File: src/rtl/vga_arb_pkg.sv
// Shared types and default screen geometry for the VGA pixel-write arbiter.
package vga_arb_pkg;

   localparam int DEF_H_RES = 160;
   localparam int DEF_V_RES = 120;

   typedef logic [7:0] xcoord_t;
   typedef logic [6:0] ycoord_t;
   typedef logic [2:0] colour_t;

   typedef enum logic {
      IDLE  = 1'b0,
      CLEAR = 1'b1
   } arb_state_t;

endpackage

File: src/rtl/screen_sweep_counter.sv
// Raster x/y counter for the full-screen fill: x is the inner loop, y the outer.
module screen_sweep_counter
   import vga_arb_pkg::*;
#(
   parameter int H_RES = DEF_H_RES,
   parameter int V_RES = DEF_V_RES
) (
   input  logic    clk_i,
   input  logic    rst_ni,
   input  logic    clr_i,
   input  logic    en_i,
   output xcoord_t x_o,
   output ycoord_t y_o,
   output logic    last_o
);

   localparam xcoord_t X_MAX = xcoord_t'(H_RES - 1);
   localparam ycoord_t Y_MAX = ycoord_t'(V_RES - 1);

   xcoord_t x_q, x_d;
   ycoord_t y_q, y_d;
   logic    x_wrap;

   always_comb begin
      x_wrap = (x_q == X_MAX);
      x_d    = x_q;
      y_d    = y_q;
      if (clr_i) begin
         x_d = '0;
         y_d = '0;
      end else if (en_i) begin
         if (x_wrap) begin
            x_d = '0;
            y_d = (y_q == Y_MAX) ? '0 : y_q + 1'b1;
         end else begin
            x_d = x_q + 1'b1;
         end
      end
   end

   always_ff @(posedge clk_i or negedge rst_ni) begin
      if (!rst_ni) begin
         x_q <= '0;
         y_q <= '0;
      end else begin
         x_q <= x_d;
         y_q <= y_d;
      end
   end

   assign x_o    = x_q;
   assign y_o    = y_q;
   assign last_o = x_wrap && (y_q == Y_MAX);

endmodule

File: src/rtl/vga_plot_arbiter.sv
// Shares the VGA adapter pixel-write port between N_REQ producers and a clear engine.
// Define VGA_ARB_ROUND_ROBIN_EN for round-robin arbitration; fixed priority otherwise.
module vga_plot_arbiter
   import vga_arb_pkg::*;
#(
   parameter int N_REQ = 4,
   parameter int H_RES = DEF_H_RES,
   parameter int V_RES = DEF_V_RES
) (
   input  logic                  iClock,
   input  logic                  iReset,
   input  logic [N_REQ-1:0]      req,
   input  logic [N_REQ-1:0][7:0] req_x,
   input  logic [N_REQ-1:0][6:0] req_y,
   input  logic [N_REQ-1:0][2:0] req_colour,
   output logic [N_REQ-1:0]      ack,
   input  logic                  clear_start,
   input  logic [2:0]            clear_colour,
   output logic                  clear_busy,
   output logic                  clear_done,
   output logic [7:0]            oX,
   output logic [6:0]            oY,
   output logic [2:0]            oColour,
   output logic                  oPlot
);

   localparam int IDX_W = (N_REQ > 1) ? $clog2(N_REQ) : 1;

   arb_state_t       state_q, state_d;
   logic             done_q, done_d;
   colour_t          clr_col_q;
   logic             start_acc;
   logic             arb_en;
   logic             grant_vld;
   logic [IDX_W-1:0] grant_idx;
   logic             grant;
   logic             in_range;

   xcoord_t          sweep_x;
   ycoord_t          sweep_y;
   logic             sweep_last;

   xcoord_t          x_q, x_d;
   ycoord_t          y_q, y_d;
   colour_t          col_q, col_d;
   logic             plot_q, plot_d;

   always_comb begin
      state_d   = state_q;
      done_d    = 1'b0;
      start_acc = 1'b0;
      case (state_q)
         IDLE: begin
            if (clear_start) begin
               start_acc = 1'b1;
               state_d   = CLEAR;
            end
         end
         CLEAR: begin
            if (sweep_last) begin
               state_d = IDLE;
               done_d  = 1'b1;
            end
         end
         default: state_d = IDLE;
      endcase
   end

   // The cycle that shows the last fill pixel also holds off requesters.
   assign arb_en = (state_q == IDLE) && !clear_start && !done_q;
   assign grant  = arb_en && grant_vld;

`ifdef VGA_ARB_ROUND_ROBIN_EN
   logic [IDX_W-1:0] rr_q, rr_d;

   always_comb begin
      int cand;
      grant_vld = 1'b0;
      grant_idx = '0;
      cand      = 0;
      for (int i = 0; i < N_REQ; i++) begin
         cand = int'(rr_q) + i;
         if (cand >= N_REQ) cand = cand - N_REQ;
         if (!grant_vld && req[cand]) begin
            grant_vld = 1'b1;
            grant_idx = IDX_W'(cand);
         end
      end
   end

   always_comb begin
      rr_d = rr_q;
      if (grant) begin
         rr_d = (int'(grant_idx) == N_REQ - 1) ? '0 : grant_idx + 1'b1;
      end
   end

   always_ff @(posedge iClock or negedge iReset) begin
      if (!iReset) rr_q <= '0;
      else         rr_q <= rr_d;
   end
`else
   // Descending scan so the lowest requesting index is the last to assign.
   always_comb begin
      grant_vld = 1'b0;
      grant_idx = '0;
      for (int i = N_REQ - 1; i >= 0; i--) begin
         if (req[i]) begin
            grant_vld = 1'b1;
            grant_idx = IDX_W'(i);
         end
      end
   end
`endif

   always_comb begin
      for (int i = 0; i < N_REQ; i++) begin
         ack[i] = iReset && grant && (grant_idx == IDX_W'(i));
      end
   end

   assign in_range = (int'(req_x[grant_idx]) < H_RES) && (int'(req_y[grant_idx]) < V_RES);

   screen_sweep_counter #(
      .H_RES (H_RES),
      .V_RES (V_RES)
   ) u_sweep (
      .clk_i  (iClock),
      .rst_ni (iReset),
      .clr_i  (start_acc),
      .en_i   (state_q == CLEAR),
      .x_o    (sweep_x),
      .y_o    (sweep_y),
      .last_o (sweep_last)
   );

   // Out-of-range grants are consumed but leave the output stage untouched.
   always_comb begin
      plot_d = 1'b0;
      x_d    = x_q;
      y_d    = y_q;
      col_d  = col_q;
      if (state_q == CLEAR) begin
         plot_d = 1'b1;
         x_d    = sweep_x;
         y_d    = sweep_y;
         col_d  = clr_col_q;
      end else if (grant && in_range) begin
         plot_d = 1'b1;
         x_d    = req_x[grant_idx];
         y_d    = req_y[grant_idx];
         col_d  = req_colour[grant_idx];
      end
   end

   always_ff @(posedge iClock or negedge iReset) begin
      if (!iReset) begin
         state_q <= IDLE;
         done_q  <= 1'b0;
         x_q     <= '0;
         y_q     <= '0;
         col_q   <= '0;
         plot_q  <= 1'b0;
      end else begin
         state_q <= state_d;
         done_q  <= done_d;
         x_q     <= x_d;
         y_q     <= y_d;
         col_q   <= col_d;
         plot_q  <= plot_d;
      end
   end

   always_ff @(posedge iClock) begin
      if (start_acc) clr_col_q <= clear_colour;
   end

   assign clear_busy = (state_q == CLEAR) || done_q;
   assign clear_done = done_q;
   assign oX         = x_q;
   assign oY         = y_q;
   assign oColour    = col_q;
   assign oPlot      = plot_q;

endmodule

File: config.mk
export PLATFORM = asap7
export DESIGN_NAME = vga_plot_arbiter
export DESIGN_NICKNAME = d
export VERILOG_FILES = /design/src/rtl/vga_arb_pkg.sv /design/src/rtl/screen_sweep_counter.sv /design/src/rtl/vga_plot_arbiter.sv
export SDC_FILE = /design/constraint.sdc
export NUM_CORES = 1
export LEC_CHECK = 0
export BUFFER_PORTS_ARGS = -buffer_cell BUFx3_ASAP7_75t_R
export CAP_MARGIN = 20
export CORE_MARGIN = 1
export CORE_UTILIZATION = 53
export CORNER = TC
export CTS_BUF_LIST = BUFx8_ASAP7_75t_R BUFx16f_ASAP7_75t_R
export DETAILED_ROUTE_END_ITERATION = 12
export GPL_ROUTABILITY_DRIVEN = 0
export GPL_TIMING_DRIVEN = 0
export PLACE_DENSITY = 0.82
export SYNTH_ARGS = -nofsm -noshare
export SYNTH_HDL_FRONTEND = slang
export SYNTH_HIERARCHICAL = 1
export SYNTH_MINIMUM_KEEP_SIZE = 0
export SYNTH_SLANG_ARGS = --single-unit
File: constraint.sdc
# times in ps, capacitances in fF
create_clock -name iClock -period 441 [get_ports iClock]
set_input_delay 88.2 -clock iClock [delete_from_list [all_inputs] [get_ports iClock]]
set_output_delay 88.2 -clock iClock [all_outputs]
set_load 2 [all_outputs]
== Word level (Yosys, flattened, before mapping) ==
Index checks and enable logic that the tools add are counted.

* Magnitude comparators: 3
* Reductions and logical operators: 19
* Mux-type cells: 37
* Bitwise operators: 1
* $add $sub $neg: 2
* Equal/unequal tests: 5

{| class="wikitable"
|+ Operator list
! cell !! count
|-
| 2-to-1 mux 7 bit || 8
|-
| 2-to-1 mux 8 bit || 7
|-
| binary-select mux 8 bit (select 2 bit) || 1
|-
| binary-select mux 7 bit (select 2 bit) || 1
|-
| logical AND 1 bit || 11
|-
| 2-to-1 mux 1 bit || 11
|-
| 2-to-1 mux 3 bit || 3
|-
| adder 8 x 1 -> 8 bit, second input constant || 1
|-
| == test 8 bit, second input constant || 1
|-
| < comparator 8 bit, second input constant || 1
|-
| 2-to-1 mux 2 bit || 4
|-
| adder 7 x 1 -> 7 bit, second input constant || 1
|-
| == test 7 bit, second input constant || 1
|-
| < comparator 7 bit, second input constant || 1
|-
| binary-select mux 3 bit (select 2 bit) || 1
|-
| nonzero test 2 bit || 3
|-
| == test 2 bit, second input constant || 2
|-
| < comparator 2 x 3 -> 1 bit, second input constant || 1
|-
| == test 2 x 1 -> 1 bit, second input constant || 1
|-
| logical NOT 1 bit || 2
|-
| logical NOT 2 bit || 1
|-
| case mux 1 bit (2 select lines) || 1
|-
| AND reduction 2 bit || 1
|-
| logical OR 1 bit || 1
|-
| inverter 1 bit || 1
|}

* Output and inout bits: 25
* Bits in registers: 39
* Word-level logic and storage cells: 76
* Input port bits: 82

== Logic depth before layout (Yosys ltp) ==
Gate-level depths: netlist (run 1).

* Word-level depth: 11
* Depth in mapped cells: 11
* Gate-level depth less buffers: 7

== Modules after synthesis ==
Netlist (run 1), hierarchy kept.

{| class="wikitable"
|+ By module, submodules not included
! module !! area an instance (um^2) !! cells each !! seq. area each (um^2) !! instances
|-
| vga_plot_arbiter || 31.289 || 248 || 8.835 || 1
|-
| screen_sweep_counter || 13.720 || 103 || 5.686 || 1
|}

== Least setup slack after synthesis (run 1) ==
OpenSTA, ideal clock, no wires.

* Path type: input-to-reg
* From: input port req[2]
* To: register x_q[0], in the netlist oX[0]
* Buffers on the path: 3
* Setup time: 28.5 ps
* Cell stages on the path: 10
* Arrival time: 343.2 ps
* Data required time: 412.5 ps
* Setup slack: 69.3 ps
* Path through: BUFx6f -> OR2x6 -> OA21x2 -> OA22x2 -> OA211x2 -> AO31x2 -> AO21x2 -> BUFx12f -> BUFx12f -> AOI22x1

* Cells in the longest elaborated chain, start to end: 9
* Elaborated cells on any way between the ends: 20
* Classes of those cells: order compare: 3; mux: 13; reduce/logical: 4

{| class="wikitable"
|+ RTL lines
! what !! RTL line !! source
|-
| start, declared || vga_plot_arbiter.sv:12 || <nowiki>input logic [N_REQ-1:0] req,</nowiki>
|-
| 2-to-1 mux 2 bit (3 in a row) || vga_plot_arbiter.sv:108 || <nowiki>if (req[i]) begin</nowiki>
|-
| < comparator 2 x 3 -> 1 bit (implied by the code) (tied with other cells) || vga_plot_arbiter.sv:122 || <nowiki>assign in_range = (int'(req_x[grant_idx]) < H_RES) && (int'(req_y[grant_idx]) < V_RES);</nowiki>
|-
| 2-to-1 mux 8 bit (implied by the code) or 2-to-1 mux 7 bit (tied branches) || vga_plot_arbiter.sv:122 ||
|-
| < comparator 8 bit or < comparator 7 bit (tied branches) || vga_plot_arbiter.sv:122 ||
|-
| logical AND 1 bit || vga_plot_arbiter.sv:122 ||
|-
| logical AND 1 bit || vga_plot_arbiter.sv:148 || <nowiki>end else if (grant && in_range) begin</nowiki>
|-
| nonzero test 2 bit (no source line) || n/a ||
|-
| end signal, assigned || vga_plot_arbiter.sv:160 || <nowiki>x_q <= '0;</nowiki>
|-
| end signal, assigned || vga_plot_arbiter.sv:167 || <nowiki>x_q <= x_d;</nowiki>
|-
| end, declared || vga_plot_arbiter.sv:43 || <nowiki>xcoord_t x_q, x_d;</nowiki>
|}

Several ways; a longest one is shown, not always the timed one. The select of a mux whose other input is x is not followed.
A chain may end at the register's enable or synchronous reset.

== Final worst setup path (run 1) ==
* From: register state_q
* To: register u_sweep.y_q[3], in the netlist u_sweep/y_o[3]

* Cells in the longest elaborated chain, start to end: 3
* Elaborated cells on any way between the ends: 5
* Classes of those cells: mux: 2; reduce/logical: 3

{| class="wikitable"
|+ RTL lines
! what !! RTL line !! source
|-
| start, declared || vga_plot_arbiter.sv:29 || <nowiki>arb_state_t state_q, state_d;</nowiki>
|-
| start signal, assigned || vga_plot_arbiter.sv:165 || <nowiki>state_q <= state_d;</nowiki>
|-
| 2-to-1 mux 1 bit (*) || vga_plot_arbiter.sv:52 || <nowiki>case (state_q)</nowiki>
|-
| net start_acc || vga_plot_arbiter.sv:32 || <nowiki>logic start_acc;</nowiki>
|-
| nonzero test 2 bit (no source line) || n/a ||
|-
| AND reduction 2 bit (no source line) || n/a ||
|-
| end signal, assigned || screen_sweep_counter.sv:47 || <nowiki>y_q <= y_d;</nowiki>
|-
| end, declared || screen_sweep_counter.sv:21 || <nowiki>ycoord_t y_q, y_d;</nowiki>
|}

Mark *: on every way through the listed nets, which the timed path passes. The rest lies on a longest branch.

==> metrics, run 1 <==
status completed; DR WL M3 530 um; critical path's top delay family buffers and inverters; logic gate share of total power 24.0%; wire length per cell 1.94 um; area occupied by multi-input gates 25.9 um^2; sum of negative setup slack 0 ps; Final Skew 3.05 ps; Starting Density 55.0%; Die H 11.2 um; Syn Inst Count 351; asr flop ratio synth 92.3%; Worst-path clk slew 17 ps; clock power share 41.7%; count leader, synth AND3x1; Register Area 14.5 um^2; DRT antenna net count 0; RSZ-0062 raised after global routing false; CTS resizes 0; Setup-failing EPs final 0; NetSw 0.0000584 W; GRT Max-Usage Layer M2; CP startpoint kind flop; Max IR drop VDD 1.77 mV; P_leak 53.8 nW; clk root buf BUFx8; total number of vias 3,896; Slew HR 61.3%; M4 global-route usage 4.33%; Slew @ Worst Pin 124 ps; f_max 2770 MHz; Critical R2R Launch state_q$_DFF_PN0_; Clock Path Buffers 2; Post-synth top cells AND3x1 (55), INVx1 (48), DFFASRHQNx1 (36); final antenna diode count 0; Sw Share 29.0%; Worst Setup Slack post-DPL 45.1 ps; Setup WS post-layout 80.4 ps; Internal Pwr Total 0.000143 W; worst hold path type input pin to asynchronous set/reset pin; Crit. End Element flop; power consumption 0.000201 W; Final Cycle Share 81.8%; Crit path top cell by count BUFx2; worst path bufs/invs 4; M3 GRT Util 21.5%; Via density 6.93; syn avg cell area 0.128 um^2; Die Area 126 um^2; NumNets Final 577; Setup CP Type flop to flop; post-synthesis sequential area ratio 32.3%; clock sink count 39; Crit. Startpoint state_q$_DFF_PN0_; Max stage delay on crit path 55 ps; worst path cell trace BUFx2, BUFx2, NAND2x1, INVx1, INVx2, OA31x2, AND5x1, AO21x2; DR iter-0 viols 79; hold buffers post-CTS 0; GRT Total Usage 10.7%; Yosys top cell by area DFFASRHQNx1; vias in the first global route 3,773; final wirelength 1090 um; Post-synth top flop DFFASRHQNx1; share of layout cells above drive strength 1 39.1%; flops & latches, synth 39; M2 usage 23.0%; core area 81.8 um^2; CTS tree done; fill count 440; setup bufs post-CTS 0; # placed instances 554; Yosys Warn Count 33; total CTS buffers 5; top cell type's share of synthesized area 30.3%; global-route wire length before repair 1740 um; I/O pins 107; Crit Path Max Fanout 10; total congestion overflow 0; worst hold slack 52.1 ps; WL M4 133 um; wire length on M2 372 um; Syn-to-layout area delta 30.2%; Post-Syn Area 45.0 um^2; PortBufs 103; top cells by area, synth DFFASRHQNx1 (30%), AND3x1 (11%), AOI211x1 (5.8%); sequential share of power 34.3%; number of detailed-route iterations in the first pass 4; Final Hold Fails 0; Synth cell types 39; Final Non-Filler Cells 562; CTS HTree Levels 2; Slowest-stage cell, CP DFFASRHQNx1; Required @ worst endpoint 472 ps; Die X 11.2 um; HPWL Detailed 903 um; min cycle time layout 361 ps; cell row count 33; DRC viols 0; WP data arrival 391 ps; later-pin clock latency in the skew report 48 ps; fin. max-slew vios 0; pin count of the biggest net entering global routing 41; Pwr Density 3440 nW/um^2; Max Cap Viol 0
path summary, 6_finish.rpt:
path | end | slack, ps | cells past startpoint
min in group iClock | oY[5]$_DFFE_PN0P_ | 57 | 1
max in group asynchronous | oY[0]$_DFFE_PN0P_ | 355 | 1
worst min-delay path | oX[6]$_DFFE_PN0P_ | 52 | 1
worst max-delay path | u_sweep/y_o[3]$_DFFE_PN0P_ | 80 | 8
worst min register to register | oY[5]$_DFFE_PN0P_ | 57 | 1
worst max register to register | u_sweep/y_o[3]$_DFFE_PN0P_ | 80 | 8
sequential cells by signal, summed over array words and instances, names as in the netlist:
name and count:
clr_col_q 3, oPlot 1, oX 8, oY 7
clear_done 1, u_sweep/y_o 7, u_sweep/x_o 8, oColour 3
state_q 1
metal layers:
metal	up-vias	part of all wire (%)
M1	1499	-
M2	2056	34
M3	281	48
M4	60	12
M5	0	5.2
M6	0	0
M7	-	0
area by class of cell:
cell class / count / area share (%)
multi-input cells: 237 / 44.3
flip-flops and latches: 39 / 24.8
repair buffers: 103 / 15.4
inverters: 51 / 3.88
plain buffers: 22 / 3.73
well taps: 66 / 3.28
tie cells: 36 / 2.69
clock buffers: 6 / 1.79
clock inverters: 2 / 0.224
power groups by stage:
stage | Sequential, W | Combinational (W) | Clock (W)
global route | 0.0000689 | 0.0000505 | 0.0000871
global placement | 0.0000708 | 0.0000475 | 0
detailed placement | 0.0000708 | 0.0000481 | 0
floorplan | 0.0000708 | 0.0000268 | 0
CTS | 0.0000690 | 0.0000482 | 0.0000844
finish | 0.0000690 | 0.0000484 | 0.0000840
stage by stage:
stage	util (%)	area (um^2)
final	71.7	58.6
after global routing	71.7	58.6
after CTS	71.7	58.6
after detailed placement	70.2	57.4
after global placement	70.2	57.4
after floorplan	-	46.5
cell usage in the layout (no fill, tap or decap), types with 2 or more instances in the layout:
master / count
AND3x1: 55
BUFx12f: 2
AO21x1: 11
XNOR2x2: 4
AND4x1: 3
OAI21x1: 2
AOI211x1: 15
BUFx2: 14
OR4x1: 17
AOI22x1: 15
TIEHIx1: 36
DFFASRHQNx1: 36
AND5x1: 4
OR3x1: 7
BUFx6f: 2
OA222x2: 2
INVx2: 4
OA22x2: 7
OR5x1: 3
OA211x2: 7
OR2x2: 4
NAND2x1: 21
NOR2x1: 12
AOI221x1: 2
BUFx8: 6
DFFHQNx1: 3
AO21x2: 2
AO22x1: 5
BUFx3: 107
AND2x2: 18
OA21x2: 9
INVx1: 48
AOI21x1: 5
cells by family after synthesis:
kind of cell,Yosys count,synth area share [%]
AND/OR/NAND/NOR,147,30.2
buffers and inverters,73,9.91
other,2,0.194
flip-flops,39,32.3
AO/OA/AOI/OAI,85,25.7
XOR/XNOR,5,1.81
No activity file was read; power rests on OpenSTA's default activity.
==> run 2: changes to the inputs <==
Settings changed: ABC_AREA set to 1, CORE_UTILIZATION 53 to 50, PLACE_DENSITY 0.82 to 0.79.
Clock period 441 ps to 331 ps, I/O delays scaled along.
==> metrics, run 2 <==
DRC viols 0; Slew HR 62.4%; Max stage delay on crit path 55 ps; RSZ-0062 raised after global routing false; top cell type's share of synthesized area 25.1%; power consumption 0.000705 W; final instance area 69.2 um^2; CTS tree done; Synth cell types 36; GRT Total Usage 9.88%; Syn-to-layout area delta 27.5%; CP startpoint kind flop; min cycle time layout 322 ps; Syn Inst Count 438; CTS HTree Levels 2; later-pin clock latency in the skew report 48 ps; Die H 12.4 um; pin count of the biggest net entering global routing 39; wire length per cell 1.83 um; syn avg cell area 0.124 um^2; share of layout cells above drive strength 1 33.6%; clk root buf BUFx8; total number of vias 4,261; Setup-failing EPs final 0; PortBufs 105; global-route wire length before repair 1960 um; count leader, synth INVx1; Post-Syn Area 54.3 um^2; DRT antenna net count 0; Die Area 154 um^2; Starting Density 51.0%; Setup CP Type flop to output port; Final Skew 2.39 ps; post-synthesis sequential area ratio 26.7%; Slowest-stage cell, CP DFFASRHQNx1; core area 106 um^2; NumNets Final 670; Pwr Density 10,200 nW/um^2; Max Cap Viol 0; worst hold slack 32.4 ps; reg2reg end u_sweep/x_o[4]$_DFFE_PN0P_; P_leak 54.7 nW; Max IR drop VDD 5.84 mV; status completed; clock sink count 39; fin. max-slew vios 0; DR iter-0 viols 22; Critical R2R Launch state_q$_DFF_PN0_; worst path cell trace BUFx3, NAND2x1, NOR2x1, AND3x1, AND3x1, BUFx3; Final Cycle Share 97.1%; I/O pins 107; asr flop ratio synth 92.3%; Slew @ Worst Pin 120 ps; WP data arrival 255 ps; total CTS buffers 5; vias in the first global route 4,385; Worst-path clk slew 16 ps; Post-synth top flop DFFASRHQNx1; number of detailed-route iterations in the first pass 3; R2R setup slack 15 ps; Required @ worst endpoint 265 ps; commonest non-fill, non-tap cell in the layout BUFx3; final wirelength 1220 um; Final Non-Filler Cells 665; Die X 12.4 um; final antenna diode count 0; HPWL Detailed 992 um; Via density 6.41; R2R cell count 9; cell row count 38; worst hold path type input pin to asynchronous set/reset pin; total congestion overflow 0; Yosys Warn Count 33; Post-synth top cells INVx1 (62), OAI21x1 (50), NAND2x1 (44), NOR2x1 (44); DP Area 67.6 um^2; sum of negative setup slack 0 ps; Final Hold Fails 0; Yosys top cell by area DFFASRHQNx1; most frequent cells in the layout BUFx3 (112), INVx1 (64), OAI21x1 (50), NAND2x1 (43), NOR2x1 (42); Clock Path Buffers 2; Crit. End Element output port; f_max 3110 MHz; Crit Path Max Fanout 9; flops & latches, synth 39; fill count 557; top cells by area, synth DFFASRHQNx1 (25%), OAI21x1 (11%), NAND2x1 (7.1%); # placed instances 653
run 2: logic make-up after synthesis:
group | synth area share, %
and+or+nand+nor | 29.8
AOI/OAI and AO/OA | 30.9
buffers and inverters | 11.2
DFF | 26.7
xor gates and xnor gates | 1.21
other | 0.161
run 2: area by class of cell:
cell class | instances | area [um^2] | area share, %
tie cells | 36 | 1.57 | 2.27
plain buffers | 25 | 3.00 | 4.34
inverters | 73 | 3.54 | 5.12
flip-flops and latches | 39 | 14.5 | 21.0
multi-input cells | 299 | 33.8 | 48.8
clock buffers | 5 | 0.875 | 1.26
well taps | 76 | 2.22 | 3.20
repair buffers | 109 | 9.59 | 13.9
clock inverters | 3 | 0.146 | 0.211
run 2: routing by layer:
metal	global-route usage (%)	up-vias	part of all wire [%]	wire (um)
M1	-	1684	-	-
M5	4.35	0	6.3	77
M4	2.47	72	10	126
M3	20.6	266	50	604
M2	20.8	2239	34	411
M7	0	-	0	0
M6	0	0	0	0
run 2: report_power, final:
part / switching (W) / internal [W] / total (W)
combinational: 0.000211 / 0.000167 / 0.000377
clock: 0.0000465 / 0.0000533 / 0.0000998
sequential: 0.0000384 / 0.000189 / 0.000228
run 2: repair_timing:
action	in CTS	in global routing
setup buffers	2	2
hold buffers	0	0
resized for setup	3	5
endpoints found under the setup margin	13	12
pin swaps	3	1
run 2: metrics by stage:
stage / utilization (%) / setup slack (ps)
5_1_grt: 65.1 / 0.0991
4_1_cts: 64.7 / 0.567
6_report: 65.1 / 9.48
3_3_place_gp: 63.5 / -65.1
3_5_place_dp: 63.5 / -68.5
2_1_floorplan: - / -16.0
run 2: worst max path at each step:
| stage | depth (start not counted) | slack (ps) | to | from |
|---|---|---|---|---|
| detailed placement | 13 | -68 | oY[0]$_DFFE_PN0P_ | req[2] |
| finish | 6 | 9 | ack[2] | state_q$_DFF_PN0_ |
| CTS | 9 | 0.6 | ack[0] | req[1] |
| floorplan | 13 | -16 | oX[0]$_DFFE_PN0P_ | req[0] |
| global placement | 13 | -65 | oX[2]$_DFFE_PN0P_ | req[2] |
| global route | 9 | 0.1 | u_sweep/x_o[4]$_DFFE_PN0P_ | state_q$_DFF_PN0_ |
run 2: critical path: cells and delay by family, from the launching register on:
kind                   cells  cell delay, ps
AND/OR/NAND/NOR            4             102
flip-flops                 1              55
buffers and inverters      2              49
==> run 3: changes to the inputs <==
Settings changed: ABC_AREA 1 to 0, CORE_UTILIZATION 50 to 48, CTS_BUF_LIST BUFx8_ASAP7_75t_R BUFx16f_ASAP7_75t_R to not set, SYNTH_HIERARCHICAL 1 to not set, SYNTH_MINIMUM_KEEP_SIZE 0 to not set.
==> metrics, run 3 <==
XOR/XNOR Fraction of Synth Area 0%; Max Cap Viol 0; post-synthesis sequential area ratio 33.6%; CTS HTree Levels 2; Crit Path Max Fanout 5; cell row count 34; Yosys Warn Count 1; GRT Total Usage 9.93%; clock sink count 39; NumNets Final 584; asr flop ratio synth 92.3%; CP startpoint kind flop; P_leak 51.3 nW; Setup CP Type flop to flop; Syn-to-layout area delta 35.4%; min cycle time layout 329 ps; HPWL Detailed 885 um; count leader, synth INVx1; CTS tree done; syn avg cell area 0.127 um^2; fin. max-slew vios 0; most frequent cells in the layout BUFx3 (124), INVx1 (38), AND3x1 (36), DFFASRHQNx1 (36), TIEHIx1 (36); total number of vias 3,957; f_max 3040 MHz; Final Cycle Share 99.4%; DR iter-0 viols 120; Via density 6.93; fraction of the mapped netlist area in simple logic gates 22.1%; later-pin clock latency in the skew report 53 ps; Slew @ Worst Pin 141 ps; main combinational cell family by area after synthesis compound AO/OA/AOI/OAI gates; Slew HR 55.8%; RSZ-0062 raised after global routing true; commonest non-fill, non-tap cell in the layout BUFx3; final core occ 67.5%; clk root buf BUFx2; sum of negative setup slack 0 ps; status completed; Syn Inst Count 341; DRC viols 0; Setup-failing EPs final 0; total congestion overflow 0; Yosys top cell by area DFFASRHQNx1; Pwr Density 7360 nW/um^2; wire length per cell 1.91 um; Worst-path clk slew 35 ps; I/O pins 107; Post-Syn Area 43.2 um^2; WP data arrival 379 ps; top cell type's share of synthesized area 31.6%; Synth cell types 30; Starting Density 49.8%; Max IR drop VDD 2.93 mV; Post-synth top flop DFFASRHQNx1; share of layout cells above drive strength 1 43.7%; worst hold slack 20.2 ps; final wirelength 1090 um; pin count of the biggest net entering global routing 41; Clock Path Buffers 2; Post-synth top cells INVx1 (39), AND3x1 (36), DFFASRHQNx1 (36); Final Skew 4.70 ps; final antenna diode count 0; core area 86.8 um^2; flops & latches, synth 39; Crit. End Element flop; top cells by area, synth DFFASRHQNx1 (32%), AND3x1 (7.3%), AO21x1 (7.1%); global-route wire length before repair 1730 um; Die X 11.5 um; Required @ worst endpoint 381 ps; PortBufs 104; Final Hold Fails 0; vias in the first global route 3,648; Die Area 132 um^2; total CTS buffers 5; post-synthesis adder-cell area fraction 0%; number of detailed-route iterations in the first pass 4; DRT antenna net count 0; worst hold path type input pin to asynchronous set/reset pin; complex-gate fraction of the synthesized area 35.8%; Die H 11.5 um
-- run 3: changes by cell type after synthesis, moves of 11 or more --
cell | previous run | this run
OAI21x1 | 50 | 10
OR2x2 | 0 | 12
AO221x1 | 0 | 13
NOR2x1 | 44 | 5
NAND2x1 | 44 | 18
OA211x2 | 0 | 20
AND3x1 | 4 | 36
INVx1 | 62 | 39
NAND2x2 | 20 | 0
AO22x1 | 11 | 0
-- run 3: worst max-delay path: stages, from the launching register on --
cell and delay, ps:
DFFASRHQNx1 79, OR5x1 51, OR2x2 28, OR4x1 48
OR5x1 53, AND2x2 26, AND3x1 16, AO21x2 24
-- run 3: path summary, 6_finish.rpt --
check                      cells after the start                       start                    endpoint  slack [ps]
setup / recovery                               7  u_sweep.x_o[2]$_DFFE_PN0P_  u_sweep.y_o[6]$_DFFE_PN0P_           2
hold / removal                                 1                      iReset        clear_done$_DFF_PN0_          20
setup reg to reg                               7  u_sweep.x_o[2]$_DFFE_PN0P_  u_sweep.y_o[6]$_DFFE_PN0P_           2
hold reg to reg                                1      clr_col_q[1]$_DFFE_PP_      oColour[1]$_DFFE_PN0P_          53
max in group asynchronous                      1                      iReset      oColour[0]$_DFFE_PN0P_         269
min in group iClock                            2             clear_colour[1]      clr_col_q[1]$_DFFE_PP_          29
-- run 3: per-layer routing --
layer  global-route usage, %  up-vias  routed length [um]
M1                         -     1521                   -
M2                      21.5     2048                 349
M3                      19.6      340                 523
M4                      4.54       48                 172
M5                      3.02        0                  45
M6                         0        0                   0
M7                         0        -                   0
-- run 3: final cells by class --
| class | count | area (um^2) |
|---|---|---|
| plain buffers | 23 | 2.22 |
| repair buffers | 120 | 10.5 |
| inverters | 39 | 1.72 |
| flip-flops and latches | 39 | 14.5 |
| tie cells | 36 | 1.57 |
| fillers | 489 | 28.2 |
| multi-input cells | 238 | 25.3 |
| well taps | 68 | 1.98 |
| clock buffers | 8 | 0.714 |
-- run 3: metrics by stage --
| stage | cell area [um^2] | instances | setup slack [ps] | power [W] |
|---|---|---|---|---|
| 6_report | 58.5 | 571 | 2.12 | 0.000431 |
| 2_1_floorplan | 45.4 | 376 | -17.7 | 0.000282 |
| 3_3_place_gp | 56.5 | 548 | -35.7 | 0.000336 |
| 3_5_place_dp | 56.5 | 548 | -38.9 | 0.000339 |
| 4_1_cts | 58.0 | 565 | -7.60 | 0.000416 |
| 5_1_grt | 58.5 | 571 | -2.64 | 0.000444 |
-- run 3: logic make-up after synthesis --
group,after synthesis
AOI/OAI and AO/OA,132
buffers and inverters,63
DFF,39
other,1
and+or+nand+nor,106
-- run 3: power by group --
group / switching (W) / internal [W] / total (W)
sequential: 0.0000218 / 0.000143 / 0.000165
combinational: 0.0000844 / 0.000104 / 0.000188
clock: 0.0000438 / 0.0000339 / 0.0000777
-- run 3: repair_timing --
action / in CTS / in global routing
pin swaps: 5 / 5
resized for setup: 1 / 3
endpoints found under the setup margin: 5 / 5
setup buffers: 9 / 7
hold buffers: 0 / 0
